Note: the PDK is modified. The flow below ran on IHP SG13G2 with a modified .lib file, in which the cells' delays, pin capacitances and power were randomly rescaled. The results are therefore not those of the original IHP SG13G2. The other PDK files (.lef, .gds, wire RC) are unchanged.

<file path="src/rtl/ble_pkg.sv">
// ble_pkg: shared FSM state type, framing constants and baud helper for the BLE TX path
package ble_pkg;

    typedef enum logic [2:0] {IDLE, CHECK, LOAD, SEND, TERM, CSUM, GAP} ble_tx_state_t;

    localparam logic [7:0] BLE_TERM     = 8'h0A;
    localparam logic [7:0] BLE_CSUM_ESC = 8'h8A;

    function automatic int clks_per_bit(input int freq, input int baud);
        return freq / baud;
    endfunction

    function automatic int rr_dist(input int i, input int rr, input int n);
        return (i >= rr) ? i - rr : i - rr + n;
    endfunction

endpackage

</file>
<file path="src/rtl/ble_tx_arbiter_uart_tx.sv">
// uart_tx: 8N1 serializer, LSB first, each bit held CPB clocks; tx_done pulses after the stop bit
module uart_tx #(
    parameter int CPB = 868
) (
    input  logic       clk,
    input  logic       rst,
    input  logic       i_tx_start,
    input  logic [7:0] i_tx_data,
    output logic       o_txd,
    output logic       o_tx_busy,
    output logic       o_tx_done
);
    localparam int CW = $clog2(CPB + 1);

    logic [8:0]    r_shift;
    logic [3:0]    r_bit;
    logic [CW-1:0] r_cnt;

    // start bit on request, then shift data and stop bit out, one bit per CPB clocks
    always_ff @(posedge clk or posedge rst) begin
        if (rst) begin
            o_txd     <= 1'b1;
            o_tx_busy <= 1'b0;
            o_tx_done <= 1'b0;
            r_shift   <= '1;
            r_bit     <= '0;
            r_cnt     <= '0;
        end else begin
            o_tx_done <= 1'b0;
            if (!o_tx_busy) begin
                if (i_tx_start) begin
                    o_txd     <= 1'b0;
                    r_shift   <= {1'b1, i_tx_data};
                    o_tx_busy <= 1'b1;
                    r_bit     <= '0;
                    r_cnt     <= '0;
                end
            end else if (r_cnt != CW'(CPB - 1)) begin
                r_cnt <= r_cnt + CW'(1);
            end else begin
                r_cnt <= '0;
                if (r_bit == 4'd9) begin
                    o_tx_busy <= 1'b0;
                    o_tx_done <= 1'b1;
                end else begin
                    o_txd   <= r_shift[0];
                    r_shift <= {1'b1, r_shift[8:1]};
                    r_bit   <= r_bit + 4'd1;
                end
            end
        end
    end

endmodule

</file>
<file path="src/rtl/ble_tx_arbiter.sv">
// ble_tx_arbiter: round-robin arbiter framing requester payloads onto the BLE UART TX line
// Macro BLE_TX_CHECKSUM_EN: append the XOR of the payload (0x0A escaped to 0x8A) before the terminator
module ble_tx_arbiter
    import ble_pkg::*;
#(
    parameter int NUM_REQ   = 4,
    parameter int MAX_BYTES = 12,
    parameter int CLK_FREQ  = 100_000_000,
    parameter int BAUD      = 115200,
    parameter int GAP_CLKS  = 1000
) (
    input  logic                                   clk,
    input  logic                                   rst,
    input  logic [NUM_REQ-1:0]                     i_req_valid,
    input  logic [NUM_REQ-1:0][7:0]                i_req_len,
    input  logic [NUM_REQ-1:0][MAX_BYTES-1:0][7:0] i_req_data,
    output logic [NUM_REQ-1:0]                     o_req_ack,
    output logic [NUM_REQ-1:0]                     o_req_err,
    output logic                                   o_ble_txd,
    output logic                                   o_busy,
    output logic [$clog2(NUM_REQ)-1:0]             o_grant_id,
    output logic                                   o_frame_done
);
    localparam int IW  = $clog2(NUM_REQ);
    localparam int BW  = $clog2(MAX_BYTES);
    localparam int GW  = $clog2(GAP_CLKS + 1);
    localparam int CPB = clks_per_bit(CLK_FREQ, BAUD);
`ifdef BLE_TX_CHECKSUM_EN
    localparam ble_tx_state_t AFTER_PAYLOAD = CSUM;
`else
    localparam ble_tx_state_t AFTER_PAYLOAD = TERM;
`endif

    ble_tx_state_t            r_state, w_next;
    logic                     r_first;
    logic [GW-1:0]            r_cnt;
    logic [IW-1:0]            r_rr, r_win, r_grant, w_win;
    logic                     w_any;
    int                       w_best;
    logic [MAX_BYTES-1:0][7:0] r_buf;
    logic [7:0]               r_len, r_idx, w_len, w_tx_data;
    logic                     w_bad, w_start, w_tx_busy, w_tx_done;
    logic [NUM_REQ-1:0]       w_ack, w_err;
`ifdef BLE_TX_CHECKSUM_EN
    logic [7:0]               r_csum, w_csum;
`endif

    assign w_len        = i_req_len[r_win];
    assign w_bad        = (w_len == 8'd0) || (w_len > 8'(MAX_BYTES));
    assign o_req_ack    = w_ack;
    assign o_req_err    = w_err;
    assign o_busy       = !(r_state == IDLE || r_state == CHECK);
    assign o_grant_id   = r_grant;
    assign o_frame_done = (r_state == GAP) && r_first;
`ifdef BLE_TX_CHECKSUM_EN
    assign w_tx_data = (r_state == TERM) ? BLE_TERM :
                       (r_state == CSUM) ? ((r_csum == BLE_TERM) ? BLE_CSUM_ESC : r_csum) :
                       r_buf[r_idx[BW-1:0]];
`else
    assign w_tx_data = (r_state == TERM) ? BLE_TERM : r_buf[r_idx[BW-1:0]];
`endif

    // pick the valid requester closest to the round-robin pointer
    always_comb begin
        w_win  = '0;
        w_any  = 1'b0;
        w_best = NUM_REQ;
        for (int i = 0; i < NUM_REQ; i++) begin
            if (i_req_valid[i] && rr_dist(i, int'(r_rr), NUM_REQ) < w_best) begin
                w_best = rr_dist(i, int'(r_rr), NUM_REQ);
                w_win  = IW'(i);
                w_any  = 1'b1;
            end
        end
    end

`ifdef BLE_TX_CHECKSUM_EN
    // XOR of the winner's payload, captured alongside the data on ack
    always_comb begin
        w_csum = '0;
        for (int k = 0; k < MAX_BYTES; k++) begin
            if (k < int'(w_len)) w_csum = w_csum ^ i_req_data[r_win][k];
        end
    end
`endif

    // next-state and handshake/start strobes
    always_comb begin
        w_next  = r_state;
        w_start = 1'b0;
        w_ack   = '0;
        w_err   = '0;
        case (r_state)
            IDLE:  if (w_any) w_next = CHECK;
            CHECK: begin
                if (!i_req_valid[r_win]) begin
                    w_next = IDLE;
                end else if (w_bad) begin
                    w_err[r_win] = 1'b1;
                    w_next       = IDLE;
                end else begin
                    w_ack[r_win] = 1'b1;
                    w_next       = LOAD;
                end
            end
            LOAD: begin
                w_start = 1'b1;
                w_next  = SEND;
            end
            SEND:  if (w_tx_done) w_next = (r_idx + 8'd1 < r_len) ? LOAD : AFTER_PAYLOAD;
`ifdef BLE_TX_CHECKSUM_EN
            CSUM: begin
                w_start = r_first;
                if (w_tx_done) w_next = TERM;
            end
`endif
            TERM: begin
                w_start = r_first;
                if (w_tx_done) w_next = GAP;
            end
            GAP:   if (r_cnt == GW'(GAP_CLKS - 1)) w_next = IDLE;
            default: w_next = IDLE;
        endcase
    end

    // state register with entry flag and per-state cycle counter
    always_ff @(posedge clk or posedge rst) begin
        if (rst) begin
            r_state <= IDLE;
            r_first <= 1'b0;
            r_cnt   <= '0;
        end else begin
            r_state <= w_next;
            r_first <= (w_next != r_state);
            r_cnt   <= (w_next != r_state) ? '0 : r_cnt + GW'(1);
        end
    end

    // winner latch, rr pointer, payload capture and byte index
    always_ff @(posedge clk or posedge rst) begin
        if (rst) begin
            r_rr    <= '0;
            r_win   <= '0;
            r_grant <= '0;
            r_buf   <= '0;
            r_len   <= '0;
            r_idx   <= '0;
`ifdef BLE_TX_CHECKSUM_EN
            r_csum  <= '0;
`endif
        end else begin
            if (r_state == IDLE) r_win <= w_win;
            if (|w_ack || |w_err) r_rr <= (r_win == IW'(NUM_REQ - 1)) ? '0 : r_win + IW'(1);
            if (|w_ack) begin
                r_buf   <= i_req_data[r_win];
                r_len   <= w_len;
                r_grant <= r_win;
                r_idx   <= '0;
`ifdef BLE_TX_CHECKSUM_EN
                r_csum  <= w_csum;
`endif
            end
            if (r_state == SEND && w_next == LOAD) r_idx <= r_idx + 8'd1;
        end
    end

    uart_tx #(.CPB(CPB)) u_tx (
        .clk        (clk),
        .rst        (rst),
        .i_tx_start (w_start && !w_tx_busy),
        .i_tx_data  (w_tx_data),
        .o_txd      (o_ble_txd),
        .o_tx_busy  (w_tx_busy),
        .o_tx_done  (w_tx_done)
    );

endmodule

</file>
<file path="config.mk">
export PLATFORM = ihp-sg13g2
export DESIGN_NAME = ble_tx_arbiter
export DESIGN_NICKNAME = d
export VERILOG_FILES = /design/src/rtl/ble_pkg.sv /design/src/rtl/ble_tx_arbiter_uart_tx.sv /design/src/rtl/ble_tx_arbiter.sv
export SDC_FILE = /design/constraint.sdc
export NUM_CORES = 1
export LEC_CHECK = 0
export BUFFER_PORTS_ARGS = -buffer_cell sg13g2_buf_2
export CAP_MARGIN = 20
export CORE_ASPECT_RATIO = 1.75
export CORE_UTILIZATION = 25
export DETAILED_ROUTE_END_ITERATION = 16
export LIB_FILES = /design/modified/sg13g2_stdcell_typ_1p20V_25C.lib
export PLACE_DENSITY = 0.41
export SLEW_MARGIN = 5
export SYNTH_ARGS = -nofsm -noshare
export SYNTH_HDL_FRONTEND = slang
export SYNTH_SLANG_ARGS = --single-unit
</file>
<file path="constraint.sdc">
create_clock -name clk -period 7.1 [get_ports clk]
set_input_delay 1.42 -clock clk [delete_from_list [all_inputs] [get_ports clk]]
set_output_delay 1.42 -clock clk [all_outputs]
set_load 0.1 [all_outputs]
</file>
<file path="ihp-sg13g2_excerpts/config.mk">
# From ihp-sg13g2/config.mk (excerpt)
# The design's config.mk overrides what is set with ?=.
export DONT_USE_CELLS += \
sg13g2_lgcp_1 \
sg13g2_sighold \
sg13g2_slgcp_1 \
sg13g2_dfrbp_2
export MIN_ROUTING_LAYER    ?= Metal2
export MAX_ROUTING_LAYER    ?= Metal5
</file>
<file path="ihp-sg13g2_excerpts/tech.lef">
# From ihp-sg13g2/lef/sg13g2_tech.lef (excerpt)
LAYER Metal1
  TYPE ROUTING ;
  DIRECTION HORIZONTAL ;
  PITCH 0.42 ;
  WIDTH 0.16 ;
END Metal1
LAYER Metal2
  TYPE ROUTING ;
  DIRECTION VERTICAL ;
  PITCH 0.48 ;
  WIDTH 0.20 ;
END Metal2
LAYER Metal3
  TYPE ROUTING ;
  DIRECTION HORIZONTAL ;
  PITCH 0.42 ;
  WIDTH 0.20 ;
END Metal3
LAYER Metal4
  TYPE ROUTING ;
  DIRECTION VERTICAL ;
  PITCH 0.48 ;
  WIDTH 0.20 ;
END Metal4
LAYER Metal5
  TYPE ROUTING ;
  DIRECTION HORIZONTAL ;
  PITCH 0.42 ;
  WIDTH 0.20 ;
END Metal5
# From ihp-sg13g2/lef/sg13g2_stdcell.lef (excerpt)
SITE CoreSite
  CLASS CORE ;
  SIZE 0.48 BY 3.78 ;
END CoreSite
</file>
<file path="ihp-sg13g2_excerpts/setRC.tcl">
# From ihp-sg13g2/setRC.tcl (excerpt)
# kohm/um and pF/um, for estimates until the routed wires are extracted.
set_layer_rc -layer Metal2 -resistance 2.53519E-03 -capacitance 1.69121E-04
set_layer_rc -layer Metal3 -resistance 1.54329E-03 -capacitance 1.82832E-04
set_layer_rc -layer Metal4 -resistance 6.31424E-04 -capacitance 1.66454E-04
set_layer_rc -layer Metal5 -resistance 6.84051E-04 -capacitance 8.57431E-05
set_wire_rc -signal -resistance 2.07259E-03 -capacitance 1.73072E-04
set_wire_rc -clock -resistance 2.48603E-03 -capacitance 1.44812E-04
</file>
<file path="ihp-sg13g2_excerpts/modified/cells.lib">
/* Modified .lib (not the original IHP SG13G2 values) */
/* An excerpt, not the whole library; the values are the modified ones that the flow read. It holds,
   for a selection of cell families, the type with the most total area after synthesis (run 1). It
   also covers part of the worst setup path after synthesis (run 1). Some of that path's arcs have
   their delay table, with only the index points near the path's slews and loads. Where several
   tables fit an arc's edges, the slowest sets its delay; tables that set no delay on this path are
   left out. Further tables are examples, with their first few index points only. Everything else is
   left out. */
/* /design/modified/sg13g2_stdcell_typ_1p20V_25C.lib (modified) */
library (sg13g2_stdcell_typ_1p20V_25C) {
  delay_model : table_lookup;
  capacitive_load_unit (1,pf);
  leakage_power_unit : "1pW";
  time_unit : "1ns";
  voltage_unit : "1V";
  input_threshold_pct_fall : 50;
  input_threshold_pct_rise : 50;
  nom_voltage : 1.2;
  output_threshold_pct_fall : 50;
  output_threshold_pct_rise : 50;
  slew_lower_threshold_pct_fall : 20;
  slew_lower_threshold_pct_rise : 20;
  slew_upper_threshold_pct_fall : 80;
  slew_upper_threshold_pct_rise : 80;
  power_lut_template (POWER_7x7ds1) {
    variable_1 : input_transition_time;
    variable_2 : total_output_net_capacitance;
  }
  lu_table_template (TIMING_DELAY_7x7ds1) {
    variable_1 : input_net_transition;
    variable_2 : total_output_net_capacitance;
  }
  power_lut_template (passive_POWER_7x1ds1) {
    variable_1 : input_transition_time;
  }
  cell (sg13g2_a21o_1) {
    area : 12.7008;
    cell_leakage_power : 292.848;
    pin (X) {
      direction : "output";
      function : "((A1*A2)+B1)";
    }
    pin (A1) {
      direction : "input";
      capacitance : 0.00217406;
    }
    pin (A2) {
      direction : "input";
      capacitance : 0.00224587;
    }
    pin (B1) {
      direction : "input";
      capacitance : 0.0021053;
    }
  }
  cell (sg13g2_a21oi_1) {
    area : 9.072;
    pin (Y) {
      direction : "output";
      function : "!((A1*A2)+B1)";
      timing () {
        related_pin : "B1";
        timing_sense : negative_unate;
        timing_type : combinational;
        when : "(A1 * !A2)";
        cell_fall (TIMING_DELAY_7x7ds1) {
          index_1 ("0.174, 0.3294");
          index_2 ("0.001, 0.0234");
          values ( \
            "0.0567552, 0.158119", \
            "0.0719749, 0.210891" \
          );
        }
      }
    }
    pin (A1) {
      direction : "input";
      capacitance : 0.00241114;
    }
    pin (A2) {
      direction : "input";
      capacitance : 0.00243959;
    }
    pin (B1) {
      direction : "input";
      capacitance : 0.00230263;
    }
  }
  cell (sg13g2_and2_1) {
    area : 9.072;
    cell_leakage_power : 180.269;
    pin (X) {
      direction : "output";
      function : "(A*B)";
      timing () {
        related_pin : "A";
        timing_sense : positive_unate;
        timing_type : combinational;
        cell_fall (TIMING_DELAY_7x7ds1) {
          index_1 ("0.0186, 0.0966");
          index_2 ("0.001, 0.0234");
          values ( \
            "0.0608909, 0.121282", \
            "0.0971325, 0.159029" \
          );
        }
      }
    }
    pin (A) {
      direction : "input";
      capacitance : 0.00246628;
    }
    pin (B) {
      direction : "input";
      capacitance : 0.00246004;
    }
  }
  cell (sg13g2_buf_1) {
    area : 7.2576;
    cell_leakage_power : 140.103;
    pin (X) {
      direction : "output";
      function : "A";
      timing () {
        related_pin : "A";
        timing_sense : positive_unate;
        timing_type : combinational;
        cell_fall (TIMING_DELAY_7x7ds1) {
          index_1 ("0.0186, 0.0966");
          index_2 ("0.001, 0.0234");
          values ( \
            "0.0532253, 0.10897", \
            "0.0863361, 0.143557" \
          );
        }
      }
    }
    pin (A) {
      direction : "input";
      capacitance : 0.00228602;
    }
  }
  cell (sg13g2_dfrbpq_1) {
    area : 48.9888;
    cell_leakage_power : 704.512;
    pin (Q) {
      direction : "output";
      function : "IQ";
      timing () {
        related_pin : "CLK";
        timing_sense : non_unate;
        timing_type : rising_edge;
        cell_rise (TIMING_DELAY_7x7ds1) {
          index_1 ("0.0186, 0.0966");
          index_2 ("0.001, 0.0234");
          values ( \
            "0.154749, 0.21934", \
            "0.191944, 0.257105" \
          );
        }
      }
    }
    pin (CLK) {
      direction : "input";
      capacitance : 0.00196647;
      internal_power () {
        rise_power (passive_POWER_7x1ds1) {
          index_1 ("0.0186, 0.0966");
          values ( \
            "0.0174539, 0.0168436" \
          );
        }
      }
    }
    pin (D) {
      direction : "input";
      capacitance : 0.00100793;
    }
    pin (RESET_B) {
      direction : "input";
      capacitance : 0.00361153;
    }
    ff (IQ,IQN) {
      clear : "RESET_B'";
      clocked_on : "CLK";
      next_state : "D";
    }
  }
  cell (sg13g2_inv_1) {
    area : 5.4432;
    cell_leakage_power : 85.6844;
    pin (Y) {
      direction : "output";
      function : "!(A)";
      timing () {
        related_pin : "A";
        timing_sense : negative_unate;
        timing_type : combinational;
        cell_rise (TIMING_DELAY_7x7ds1) {
          index_1 ("0.0186, 0.0966");
          index_2 ("0.001, 0.0234, 0.039");
          values ( \
            "0.0252946, 0.104423, 0.157609", \
            "0.0489951, 0.156676, 0.211981" \
          );
        }
      }
    }
    pin (A) {
      direction : "input";
      capacitance : 0.00232263;
    }
  }
  cell (sg13g2_mux4_1) {
    area : 38.1024;
    cell_leakage_power : 553.32;
    pin (X) {
      direction : "output";
      function : "(A0*(!S0*!S1))+(A1*(S0*!S1))+(A2*(!S0*S1))+(A3*(S0*S1))";
      timing () {
        related_pin : "A3";
        timing_sense : positive_unate;
        timing_type : combinational;
        cell_fall (TIMING_DELAY_7x7ds1) {
          index_1 ("0.0186, 0.0966");
          index_2 ("0.001, 0.0234, 0.039");
          values ( \
            "0.187094, 0.275324, 0.318969", \
            "0.220429, 0.308505, 0.352431" \
          );
        }
      }
      internal_power () {
        related_pin : "S1";
        rise_power (POWER_7x7ds1) {
          index_1 ("0.0186, 0.0966, 0.174");
          index_2 ("0.001, 0.0234, 0.039");
          values ( \
            "0.0113034, 0.0117582, 0.0118277", \
            "0.0117494, 0.0123003, 0.0123364", \
            "0.0121628, 0.0125794, 0.0126888" \
          );
        }
      }
    }
    pin (A0) {
      direction : "input";
      capacitance : 0.00217027;
    }
    pin (A1) {
      direction : "input";
      capacitance : 0.0021526;
    }
    pin (A2) {
      direction : "input";
      capacitance : 0.00216922;
    }
    pin (A3) {
      direction : "input";
      capacitance : 0.00221739;
    }
    pin (S0) {
      direction : "input";
      capacitance : 0.00643405;
    }
    pin (S1) {
      direction : "input";
      capacitance : 0.00391408;
    }
  }
  cell (sg13g2_nand2_1) {
    area : 7.2576;
    cell_leakage_power : 194.177;
    pin (Y) {
      direction : "output";
      function : "!(A*B)";
      timing () {
        related_pin : "A";
        timing_sense : negative_unate;
        timing_type : combinational;
        cell_rise (TIMING_DELAY_7x7ds1) {
          index_1 ("0.0186, 0.0966, 0.174");
          index_2 ("0.001, 0.0234");
          values ( \
            "0.0381662, 0.145925", \
            "0.0734254, 0.217582", \
            "0.0910212, 0.274357" \
          );
        }
      }
    }
    pin (A) {
      direction : "input";
      capacitance : 0.0026262;
    }
    pin (B) {
      direction : "input";
      capacitance : 0.00271009;
    }
  }
  cell (sg13g2_nor2_1) {
    area : 7.2576;
    cell_leakage_power : 103.654;
    pin (Y) {
      direction : "output";
      function : "!(A+B)";
    }
    pin (A) {
      direction : "input";
      capacitance : 0.00237173;
    }
    pin (B) {
      direction : "input";
      capacitance : 0.00227687;
    }
  }
  cell (sg13g2_nor4_1) {
    area : 10.8864;
    pin (Y) {
      direction : "output";
      function : "!(A+B+C+D)";
      timing () {
        related_pin : "A";
        timing_sense : negative_unate;
        timing_type : combinational;
        cell_rise (TIMING_DELAY_7x7ds1) {
          index_1 ("0.0186, 0.0966");
          index_2 ("0.001, 0.0234, 0.039");
          values ( \
            "0.190027, 0.627467, 0.928191", \
            "0.231504, 0.670224, 0.971708" \
          );
        }
      }
      timing () {
        related_pin : "D";
        timing_sense : negative_unate;
        timing_type : combinational;
        cell_rise (TIMING_DELAY_7x7ds1) {
          index_1 ("0.0186, 0.0966");
          index_2 ("0.0648, 0.108, 0.18");
          values ( \
            "1.35648, 2.18774, 3.57287", \
            "1.40122, 2.2333, 3.61915" \
          );
        }
      }
    }
    pin (A) {
      direction : "input";
      capacitance : 0.00232966;
    }
    pin (B) {
      direction : "input";
      capacitance : 0.00234234;
    }
    pin (C) {
      direction : "input";
      capacitance : 0.00231842;
    }
    pin (D) {
      direction : "input";
      capacitance : 0.00220942;
    }
  }
  cell (sg13g2_o21ai_1) {
    area : 9.072;
    cell_leakage_power : 165.898;
    pin (Y) {
      direction : "output";
      function : "!((A1+A2)*B1)";
      timing () {
        related_pin : "A1";
        timing_sense : negative_unate;
        timing_type : combinational;
        cell_rise (TIMING_DELAY_7x7ds1) {
          index_1 ("0.0186, 0.0966");
          index_2 ("0.001, 0.0234, 0.039");
          values ( \
            "0.0828835, 0.277297, 0.41042", \
            "0.118232, 0.31748, 0.450953" \
          );
        }
      }
      internal_power () {
        related_pin : "B1";
        rise_power (POWER_7x7ds1) {
          index_1 ("0.0186, 0.0966, 0.174");
          index_2 ("0.001, 0.0234");
          values ( \
            "0.00274456, 0.00357685", \
            "0.00249601, 0.00319434", \
            "0.00273631, 0.00295991" \
          );
        }
      }
    }
    pin (A1) {
      direction : "input";
      capacitance : 0.00249495;
    }
    pin (A2) {
      direction : "input";
      capacitance : 0.00247204;
    }
    pin (B1) {
      direction : "input";
      capacitance : 0.00237513;
    }
  }
  cell (sg13g2_or2_1) {
    area : 9.072;
    cell_leakage_power : 173.491;
    pin (X) {
      direction : "output";
      function : "(A+B)";
      timing () {
        related_pin : "A";
        timing_sense : positive_unate;
        timing_type : combinational;
        cell_rise (TIMING_DELAY_7x7ds1) {
          index_1 ("0.0186, 0.0966");
          index_2 ("0.001, 0.0234, 0.039");
          values ( \
            "0.074404, 0.16149, 0.218822", \
            "0.12346, 0.211237, 0.268638" \
          );
        }
      }
    }
    pin (A) {
      direction : "input";
      capacitance : 0.00254281;
    }
    pin (B) {
      direction : "input";
      capacitance : 0.00236603;
    }
  }
  cell (sg13g2_xnor2_1) {
    area : 14.5152;
    cell_leakage_power : 375.9;
    pin (Y) {
      direction : "output";
      function : "!(A^B)";
      timing () {
        related_pin : "A";
        timing_sense : non_unate;
        timing_type : combinational;
        cell_rise (TIMING_DELAY_7x7ds1) {
          index_1 ("0.0186, 0.0966, 0.174");
          index_2 ("0.001, 0.0234");
          values ( \
            "0.0777864, 0.266573", \
            "0.117171, 0.312574", \
            "0.141637, 0.352305" \
          );
        }
      }
    }
    pin (A) {
      direction : "input";
      capacitance : 0.00404769;
    }
    pin (B) {
      direction : "input";
      capacitance : 0.00366358;
    }
  }
}
</file>
Results with the modified .lib:
# Use of the excerpt's cells after synthesis (run 1)
# cell count area_um2
set synth_cells_by_type {}
lappend synth_cells_by_type {dfrbpq_1 157 7691.2}
lappend synth_cells_by_type {mux4_1 126 4800.9}
lappend synth_cells_by_type {o21ai_1 37 335.7}
lappend synth_cells_by_type {nor2_1 38 275.8}
lappend synth_cells_by_type {a21o_1 21 266.7}
lappend synth_cells_by_type {buf_1 36 261.3}
lappend synth_cells_by_type {a21oi_1 24 217.7}
lappend synth_cells_by_type {nand2_1 28 203.2}
lappend synth_cells_by_type {xnor2_1 11 159.7}
lappend synth_cells_by_type {inv_1 29 157.9}
lappend synth_cells_by_type {and2_1 17 154.2}
lappend synth_cells_by_type {nor4_1 10 108.9}
lappend synth_cells_by_type {or2_1 6 54.4}
lappend synth_cells_by_type {{types not in the excerpt (24)} 256 3668.5}
lappend synth_cells_by_type {{all cells} 796 18356.0}

# Slew, load and delay along the worst setup path after synthesis (run 1)
# Ideal clock, no wire load.
dict set report synth_launch {
  kind {input port to output port}
  input_arrival_ns 1.4200
}
# cell pins edges input_transition_ns fanout load_cap_pF cell_delay_ns
set synth_arcs {}
lappend synth_arcs {mux4_1 {A3 -> X} {fall -> fall} 0.0000 3 0.0070 0.2030}
lappend synth_arcs {nor4_1 {A -> Y} {fall -> rise} 0.0555 1 0.0024 0.2362}
lappend synth_arcs {a21oi_1 {B1 -> Y} {rise -> fall} 0.1742 3 0.0073 0.0852}
lappend synth_arcs {and2_1 {A -> X} {fall -> fall} 0.0706 1 0.0023 0.0885}
lappend synth_arcs {buf_1 {A -> X} {fall -> fall} 0.0217 6 0.0139 0.0866}
lappend synth_arcs {nor4_1 {D -> Y} {fall -> rise} 0.0525 1 0.1000 2.0536}
dict set report synth_capture {
  t_arrival_ns 4.1731
  required_time_ns 5.6800
  setup_slack_ns 1.5069
}

Results with the modified .lib:
==> results of run 1 <==
## metrics by stage
stage,total power [mW],util [%]
floorplan,4.233,-
CTS,6.702,33.76
finish,6.648,33.76
global route,6.867,33.76
global placement,4.645,30.67
detailed placement,4.645,30.67
## tightest hold or removal path, stage by stage (launching register included)
cell and delay [ns]:
dfrbpq_1 0.16, inv_1 0.04, a21oi_1 0.05
## flip-flops by register name (all words and copies together), names as in the netlist
signal / flops
r_win: 2
u_tx.o_tx_done: 1
u_tx.o_txd: 1
r_first: 1
u_tx.o_tx_busy: 1
u_tx.r_bit: 4
r_buf: 96
r_len: 8
r_state: 3
r_rr: 2
o_grant_id: 2
r_cnt: 10
r_idx: 8
u_tx.r_shift: 8
u_tx.r_cnt: 10
## cell families after synthesis
family                 Yosys count  share of synthesized area [%]
AO/OA/AOI/OAI                  104                          6.068
multiplexers                   233                          36.73
AND/OR/NAND/NOR                182                          8.965
XOR/XNOR                        19                          1.502
flip-flops                     157                          41.90
buffers and inverters          101                          4.834
## power by group through the flow
| stage | registers [mW] | logic, mW | clock network (mW) |
|---|---|---|---|
| floorplan | 2.75 | 1.48 | 0 |
| global placement | 2.80 | 1.85 | 0 |
| detailed placement | 2.80 | 1.85 | 0 |
| CTS | 2.79 | 1.85 | 2.07 |
| global route | 2.81 | 1.94 | 2.11 |
| finish | 2.77 | 1.82 | 2.05 |
## final cells by class
type / instances / area [sq um] / area share, %
clock buffer: 52 / 2244 / 9.151
inverter: 30 / 165.1 / 0.6732
multi-input combinational: 538 / 9778 / 39.87
sequential: 157 / 7691 / 31.36
timing repair buffer: 532 / 4648 / 18.95
## path summary, 6_finish.rpt
| kind | startpoint | endpoint | slack (ns) |
|---|---|---|---|
| worst min-delay path | u_tx.r_shift[1] | u_tx.r_shift[1] | 0.29 |
| min in group asynchronous | rst | r_buf[90] | 1.40 |
| worst min register to register | u_tx.r_shift[1] | u_tx.r_shift[1] | 0.29 |
| worst max-delay path | i_req_len[24] | o_req_ack[0] | 2.36 |
| max in group asynchronous | rst | r_buf[52] | 4.18 |
| worst max register to register | r_win[1] | r_buf[8] | 3.76 |
## placed cells by master (no fill, tap or decap), drive strengths merged, types with 7 or more instances in the layout
| master | synthesis | final |
|---|---|---|
| nor2b | 22 | 22 |
| and3 | 7 | 7 |
| nand2 | 28 | 28 |
| xnor2 | 11 | 11 |
| a221oi | 13 | 13 |
| o21ai | 37 | 37 |
| xor2 | 8 | 8 |
| a21oi | 26 | 26 |
| inv | 30 | 30 |
| a22oi | 7 | 7 |
| a21o | 21 | 21 |
| mux2 | 107 | 107 |
| or2 | 7 | 7 |
| nor4 | 11 | 11 |
| buf | 71 | 584 |
| nand3 | 13 | 13 |
| mux4 | 126 | 126 |
| nor3 | 14 | 14 |
| nand2b | 14 | 14 |
| nor2 | 38 | 38 |
| and2 | 17 | 17 |
| dfrbpq | 157 | 157 |
## per-layer routing
metal / wire length (microns) / up-vias
Metal5: 0 / -
Metal4: 189 / 0
Metal3: 23420 / 50
Metal2: 27860 / 3754
Metal1: - / 4325
## Yosys cell counts
library cell  instances
a221oi_1             13
a21oi_2               2
or3_2                 1
a22oi_1               7
buf_1                36
nand3_1              13
nand2b_1             14
or3_1                 1
inv_1                29
nand2_1              28
nor4_1               10
and2_1               17
dfrbpq_1            157
nor2b_1              21
nor3_2                2
xor2_1                8
inv_2                 1
and3_1                7
o21ai_1              37
xnor2_1              11
a21oi_1              24
or2_1                 6
nor2b_2               1
buf_4                 5
mux4_1              126
nor4_2                1
mux2_1              107
nand3b_1              3
buf_8                 3
nor2_1               38
and4_1                2
a21o_1               21
buf_2                25
nand4_1               4
nor3_1               12
or2_2                 1
buf_16                2
==> run_results.csv, run 1 <==
group,metric,value,unit
synthesis,synthesis.area,18360,sq um
timing,slew_viol_final,0,
critical_path,rr_worst_depth,12,
synthesis,ys_seq_area_share,41.90,%
final_layout,final_area,24530,sq um
pwr,powerDensity,271.0,nW/um^2
place,post-place-cells,1257,
clock_tree,cts_root_buffer,"buf_16",
hold_path,hold_depth,2,
clock_tree,cts_setup_buffers,0,
synthesis,yosysTopAreaCellShare,41.90,%
clock_tree,clock_path_buffers,3,
synthesis,netlist_instances,796,
place,place_hpwl,43.06,mm
timing,relSlewSlack,71.43,%
timing,fmax,210.8,MHz
synthesis,synth_area_leader_cell,"dfrbpq_1",
clock_tree,cts-htree-levels,5,
final_layout,nets,1730,
critical_path,worstPathMaxFanout,7,
routing,wirelength,51.47,mm
synthesis,yosysWarnings,1,
status,failed_checks,"fanout limit",
die,io_pins,435,
pwr,swShare,14.37,%
global_route,grt_pass1_vias,9382,
global_route,grt_use_metal4,0,%
global_route,grt_use_metal2,17.62,%
critical_path,worst_path_most_repeated_cell,"buf_2",
die,core-area,72660,sq um
clock_tree,cts_hold_buf,0,
pwr,ir_worst_vdd,3.121,mV
hold_path,hp-class,"reg -> reg",
die,nWellTaps,0,
pwr,p_sw,0.9554,mW
global_route,grt_use_total,7.139,%
critical_path,slowest_stage,"nand3_1",
critical_path,cp.required,5.68,ns
routing,vias,8129,
global_route,antenna_found_initial,0,
die,die_h,393.5,microns
synthesis,synthTopCellsByArea,"dfrbpq_1, mux4_1, mux2_1",
pwr,leakagePower,4592,nW
global_route,grt-ovfl-total,0,
timing,finalCriticalPeriod,4.744,ns
place,place_ws,2.229,ns
final_layout,num_antenna_cells,0,
critical_path,crit_buf_inv,2,
timing,worst_pin_slew,0.7163,ns
routing,drcViolationCount,0,
routing,vias_per_cell,6.210,
critical_path,cp.arrival,3.32,ns
routing,drtIter0Drc,376,
synthesis,synth_nets,1218,
critical_path,crit_chain,"buf_2, mux4_1, or2_1, a21oi_1, nand3_1, nor3_1, buf_2",
timing,whs,0.2917,ns
pwr,seq_power_share,41.7,%
timing,finalHoldViolations,0,
run,drv_cap,0,
final_layout,syn_to_final_growth,33.62,%
critical_path,critPathTopFamily,"simple AND/OR/NAND/NOR gates",
synthesis,synth-seq-cells,157,
final_layout,drive_gt1_share,37.59,%
place,gp_congestion,0.6194,
critical_path,cp.depth,7,
timing,min_period_over_period,66.81,%
global_route,grt-busiest-layer,"Metal2",
global_route,grt_max_degree,17,
die,rows,94,
place,io_buffers,434,
timing,tns,0,ns
die,die_x,239.8,microns
clock_tree,ctsResizeCount,0,
timing,fin_worst_skew,0.004988,ns
synthesis,syn_area_per_cell,23.06,sq um
routing,drtPass1Iterations,4,
final_layout,finalNonFillerCells,1309,
timing,grt_setup_unrepaired,"false",
routing,final_antenna_net_count,0,
global_route,grt_use_metal3,11.53,%
critical_path,crit_type,"in -> out",
synthesis,synth.distinct_cells,37,
clock_tree,clock_sinks,157,
timing,worst_slack,2.356,ns
place,postPlaceCellArea,22280,sq um
clock_tree,numCtsBuffers,49,
pwr,pwr-share-comb,27.4,%
clock_tree,path_clk_slew,0.02,ns
timing,finalSetupViolations,0,
pwr,pwr-share-clk,30.9,%
clock_tree,clk_latency,0.30,ns
final_layout,nFillCells,4669,
global_route,grt_pass1_wl,73.92,mm
critical_path,slowest_delay,0.67,ns
die,start_util,25.26,%
critical_path,startpoint_type,"input port",
pwr,power.internal,5.688,mW
critical_path,endpoint_kind,"primary output",
die,dieArea,94370,sq um
routing,wl_per_cell,39.32,microns
clock_tree,cts_tree,"built",
status,status,"finished, violations left",
timing,drv_fanout,1,
Note: power is estimated with default switching activity, not from simulation.
==> run 2, diff against run 1 <==
clock period = 4.7 ns   (was 7.1 ns; I/O delays follow)
Results with the modified .lib:
==> run 2 against run 1 <==
The run still ends with fanout limit unresolved. Largest power group unchanged. Sequential share of layout area down 0.065 points. Total power up 51%. Flip-flop and latch count unchanged. Clock skew about the same. Design area up 0.21%. Combinational power up 51%. Critical path type unchanged. Setup slack worse by 1.2 ns. Count of clock-buffer cells in the layout unchanged.
==> run_results.csv, run 2 (synthesis results as in run 1) <==
group,metric,value,unit
final_layout,final_common_cell,"buf_2",
timing,relSlewSlack,71.89,%
critical_path,worstPathMaxFanout,7,
timing,worst_slack,1.165,ns
timing,whs,0.2881,ns
global_route,antenna_found_initial,0,
final_layout,post-route-util,33.83,%
critical_path,cp.arrival,2.60,ns
routing,drtPass1Iterations,4,
timing,worst_pin_slew,0.7048,ns
final_layout,drive_gt1_share,37.39,%
pwr,ir_worst_vdd,3.169,mV
clock_tree,cts_tree,"built",
die,rows,94,
critical_path,cp.required,3.76,ns
timing,drv_fanout,1,
die,die_h,393.5,microns
critical_path,crit_type,"in -> out",
critical_path,startpoint,"i_req_len[27]",
place,postPlaceCellArea,22330,sq um
die,start_util,25.26,%
clock_tree,clock_sinks,157,
clock_tree,ctsResizeCount,0,
clock_tree,cts_hold_buf,0,
timing,fin_worst_skew,0.004709,ns
die,die_x,239.8,microns
final_layout,most-common-layout-cells,"buf_2, dfrbpq_1, mux4_1",
routing,vias,8146,
global_route,grt_max_degree,17,
timing,finalHoldViolations,0,
pwr,leakagePower,4591,nW
routing,vias_per_cell,6.190,
final_layout,finalNonFillerCells,1316,
final_layout,syn_to_final_growth,33.89,%
timing,grt_setup_unrepaired,"false",
timing,finalCriticalPeriod,3.535,ns
routing,wl_per_cell,39.12,microns
place,gp_congestion,0.6368,
timing,min_period_over_period,75.21,%
place,post-place-cells,1264,
final_layout,num_antenna_cells,0,
global_route,grt_pass1_vias,9265,
die,core-area,72660,sq um
place,place_hpwl,43.53,mm
routing,drcViolationCount,0,
critical_path,startpoint_type,"input port",
status,failed_checks,"fanout limit",
timing,fmax,282.9,MHz
clock_tree,path_clk_slew,0.02,ns
clock_tree,cts_root_buffer,"buf_16",
timing,finalSetupViolations,0,
routing,drtIter0Drc,333,
global_route,grt_pass1_wl,74.53,mm
routing,final_antenna_net_count,0,
final_layout,largestRegisters,"r_buf x96, r_cnt x10, u_tx.r_cnt x10",
global_route,grt_use_metal3,11.44,%
global_route,grt_use_metal2,17.84,%
final_layout,largest_register_ff_count,96,
clock_tree,clk_latency,0.30,ns
clock_tree,cts-htree-levels,5,
critical_path,rr_startpoint,"r_win[1]",
final_layout,nFillCells,4648,
final_layout,nets,1737,
critical_path,r2r_slack,1.54,ns
global_route,grt-ovfl-total,0,
place,place_ws,1.135,ns
hold_path,min_from,"u_tx.r_shift[1]",
place,io_buffers,434,
die,io_pins,435,
final_layout,final_area,24580,sq um
timing,tns,0,ns
global_route,grt-busiest-layer,"Metal2",
die,dieArea,94370,sq um
die,nWellTaps,0,
global_route,grt_use_total,7.169,%
pwr,powerDensity,408.5,nW/um^2
timing,slew_viol_final,0,
clock_tree,numCtsBuffers,49,
pwr,total_power,10.04,mW
final_layout,regMostFlops,"r_buf",
clock_tree,clock_path_buffers,3,
routing,wirelength,51.49,mm
critical_path,endpoint_kind,"primary output",
run,drv_cap,0,
clock_tree,cts_setup_buffers,0,
status,status,"finished, violations left",
global_route,grt_use_metal4,0.03232,%
hold_path,hp-class,"reg -> reg",
[run 2: changes by cell type in the layout (fill, tap and decap cells not counted), sizes merged]
cell,change
buf,+7
[run 2: area by class of cell]
class	count	area [sq um]	share of cell area, %
clock buffers	52	2244	9.132
multi-input cells	538	9778	39.78
repair buffers	539	4699	19.12
flip-flops and latches	157	7691	31.29
inverters	30	165.1	0.6718
[run 2: path summary, 6_finish.rpt]
check	to	cells past startpoint
min in group asynchronous	r_buf[90]	2
max	o_req_ack[3]	8
min	u_tx.r_shift[1]	2
max reg2reg	r_buf[29]	12
max in group asynchronous	r_buf[55]	7
min reg2reg	u_tx.r_shift[1]	2
[run 2: report_power, final]
part           total (mW)  switching [mW]  internal, mW
Clock                3.09           0.502          2.59
Combinational        2.75           0.753          2.00
Sequential           4.19           0.187          4.01
Total                10.0            1.44          8.60
[run 2: layer usage]
layer	wire, microns	vias to the layer above
Metal1	-	4351
Metal2	27960	3728
Metal3	23170	67
Metal4	362	0
Metal5	0	-
[run 2: critical path: stages]
cell and delay [ns]:
buf_2 0.06, mux4_1 0.28, and2_1 0.12, a21oi_1 0.14, nand3_1 0.43, buf_1 0.23, nor2_1 0.14, buf_2 0.25
==> run 3, diff against run 2 <==
PLACE_DENSITY = 0.43   (was 0.41)
clock period = 3.1 ns   (was 4.7 ns; I/O delays follow)
Results with the modified .lib:
==> run 3 against run 2 <==
The run still ends with fanout limit unresolved. Clock power increased by 52%. Sequential share of layout area decreased by 0.35 points. Wire length increased by 3.3%. Register-to-register slack got worse by 1.0 ns. Clock skew increased by 0.0047 ns. Critical path depth increased by 1. Non-clock buffer count increased by 3. First-iteration DRC count decreased by 12%.
==> run_results.csv, run 3 (synthesis results as in run 1) <==
group,metric,value,unit
status,status,"finished, violations left",
status,failed_checks,"fanout limit",
place,postPlaceCellArea,22600,sq um
critical_path,rr_startpoint,"r_idx[0]",
routing,final_antenna_net_count,0,
global_route,grt_use_total,7.345,%
final_layout,final_common_cell,"buf_2",
final_layout,most-common-layout-cells,"buf_2, dfrbpq_1, mux4_1",
die,start_util,25.26,%
critical_path,critPathTopFamily,"simple AND/OR/NAND/NOR gates",
critical_path,cp.depth,9,
critical_path,endpoint_kind,"primary output",
timing,finalHoldViolations,0,
clock_tree,cts-htree-levels,5,
global_route,antenna_found_initial,0,
timing,worst_pin_slew,0.6157,ns
timing,fmax,357.3,MHz
clock_tree,cts_root_buffer,"buf_16",
run,drv_cap,0,
clock_tree,numCtsBuffers,49,
timing,grt_setup_unrepaired,"false",
hold_path,min_from,"u_tx.r_shift[3]",
final_layout,drive_gt1_share,38.06,%
clock_tree,clock_sinks,157,
global_route,grt_pass1_vias,9275,
die,rows,94,
timing,whs,0.2936,ns
final_layout,regMostFlops,"r_buf",
critical_path,slowest_stage,"dfrbpq_1",
pwr,ir_worst_vdd,6.361,mV
final_layout,nFillCells,4615,
final_layout,syn_to_final_growth,35.42,%
critical_path,worstPathMaxFanout,8,
routing,drtPass1Iterations,4,
timing,slew_viol_final,0,
routing,vias_per_cell,6.177,
die,die_x,239.8,microns
hold_path,min_to,"u_tx.r_shift[3]",
critical_path,startpoint_type,"flop",
timing,finalCriticalPeriod,2.799,ns
routing,vias,8148,
critical_path,rr_worst_depth,7,
clock_tree,clk_latency,0.30,ns
die,dieArea,94370,sq um
critical_path,cp.required,2.48,ns
timing,fin_worst_skew,0.009381,ns
routing,wl_per_cell,40.31,microns
die,io_pins,435,
clock_tree,cts_tree,"built",
pwr,total_power,15.34,mW
critical_path,crit_type,"reg -> out",
critical_path,r2r_end,"r_idx[1]",
global_route,grt_pass1_wl,75.15,mm
critical_path,crit_buf_inv,4,
place,io_buffers,434,
final_layout,num_antenna_cells,0,
die,core-area,72660,sq um
timing,relSlewSlack,75.45,%
clock_tree,path_clk_slew,0.02,ns
critical_path,r2r_slack,0.53,ns
final_layout,final_area,24860,sq um
pwr,leakagePower,4585,nW
critical_path,crit_chain,"buf_2, mux4_1, or2_1, a21oi_1, nand3_1, buf_1, buf_2, nor2_2, buf_16",
place,gp_congestion,0.6397,
die,die_h,393.5,microns
final_layout,largestRegisters,"r_buf x96, r_cnt x10, u_tx.r_cnt x10",
hold_path,hold_depth,2,
routing,wirelength,53.16,mm
global_route,grt-ovfl-total,0,
clock_tree,clock_path_buffers,3,
routing,drtIter0Drc,293,
critical_path,cp.arrival,2.18,ns
timing,min_period_over_period,90.29,%
die,nWellTaps,0,
final_layout,multi_input_area,9807,sq um
critical_path,worst_path_most_repeated_cell,"buf_2",
routing,drcViolationCount,0,
timing,tns,0,ns
final_layout,nets,1740,
timing,drv_fanout,1,
final_layout,regArea,7691,sq um
pwr,powerDensity,617.3,nW/um^2
critical_path,slowest_delay,0.29,ns
place,place_hpwl,44.92,mm
final_layout,largest_register_ff_count,96,
global_route,grt_max_degree,17,
hold_path,hp-class,"reg -> reg",
timing,finalSetupViolations,0,
## run 3: cell types whose count changed in the layout (fill, tap and decap cells not counted), sizes merged
cell  delta
buf      +3
## run 3: timing repair
item | in CTS | in global routing
setup buffers | 0 | 2
endpoints found under the setup margin | 0 | 1
resized for setup | 0 | 1
hold buffers | 0 | 0
## run 3: metal layers
metal / wire length [microns] / GRT usage (%)
Metal5: 0 / 0
Metal3: 23710 / 11.66
Metal4: 464 / 0
Metal2: 28990 / 18.39
## run 3: how the worst max path moves through the flow
stage                  startpoint           end  slack, ns
detailed placement  i_req_len[26]     r_buf[80]       0.35
floorplan           i_req_len[24]  o_req_ack[0]       0.05
CTS                      r_win[1]  o_req_ack[0]       0.21
global route             r_win[0]  o_req_ack[0]       0.03
finish                   r_win[0]  o_req_ack[3]       0.30
global placement    i_req_len[26]     r_buf[86]       0.35
## run 3: through the flow
step	util (%)	std cells	setup WS (ns)
2_1_floorplan	-	796	0.04874
5_1_grt	34.21	1319	0.03229
3_3_place_gp	31.10	1265	0.3536
4_1_cts	34.19	1317	0.2142
6_report	34.21	1319	0.3010
3_5_place_dp	31.10	1265	0.3542
## run 3: worst register-to-register path: cells and delay by family (launching register included)
family / cells / stage delay, ns
DFF: 1 / 0.29
and+or+nand+nor: 3 / 1.06
AOI/OAI and AO/OA: 4 / 1.11
## run 3: cell type report
type                       count  area share (%)
sequential                   157           30.94
inverter                      30          0.6715
timing repair buffer         542           19.91
multi-input combinational    538           39.45
clock buffer                  52           9.029
## run 3: power by group
part,switching (mW),internal [mW]
Combinational,1.17,3.10
Sequential,0.306,6.08
Clock,0.767,3.93
Total,2.24,13.1
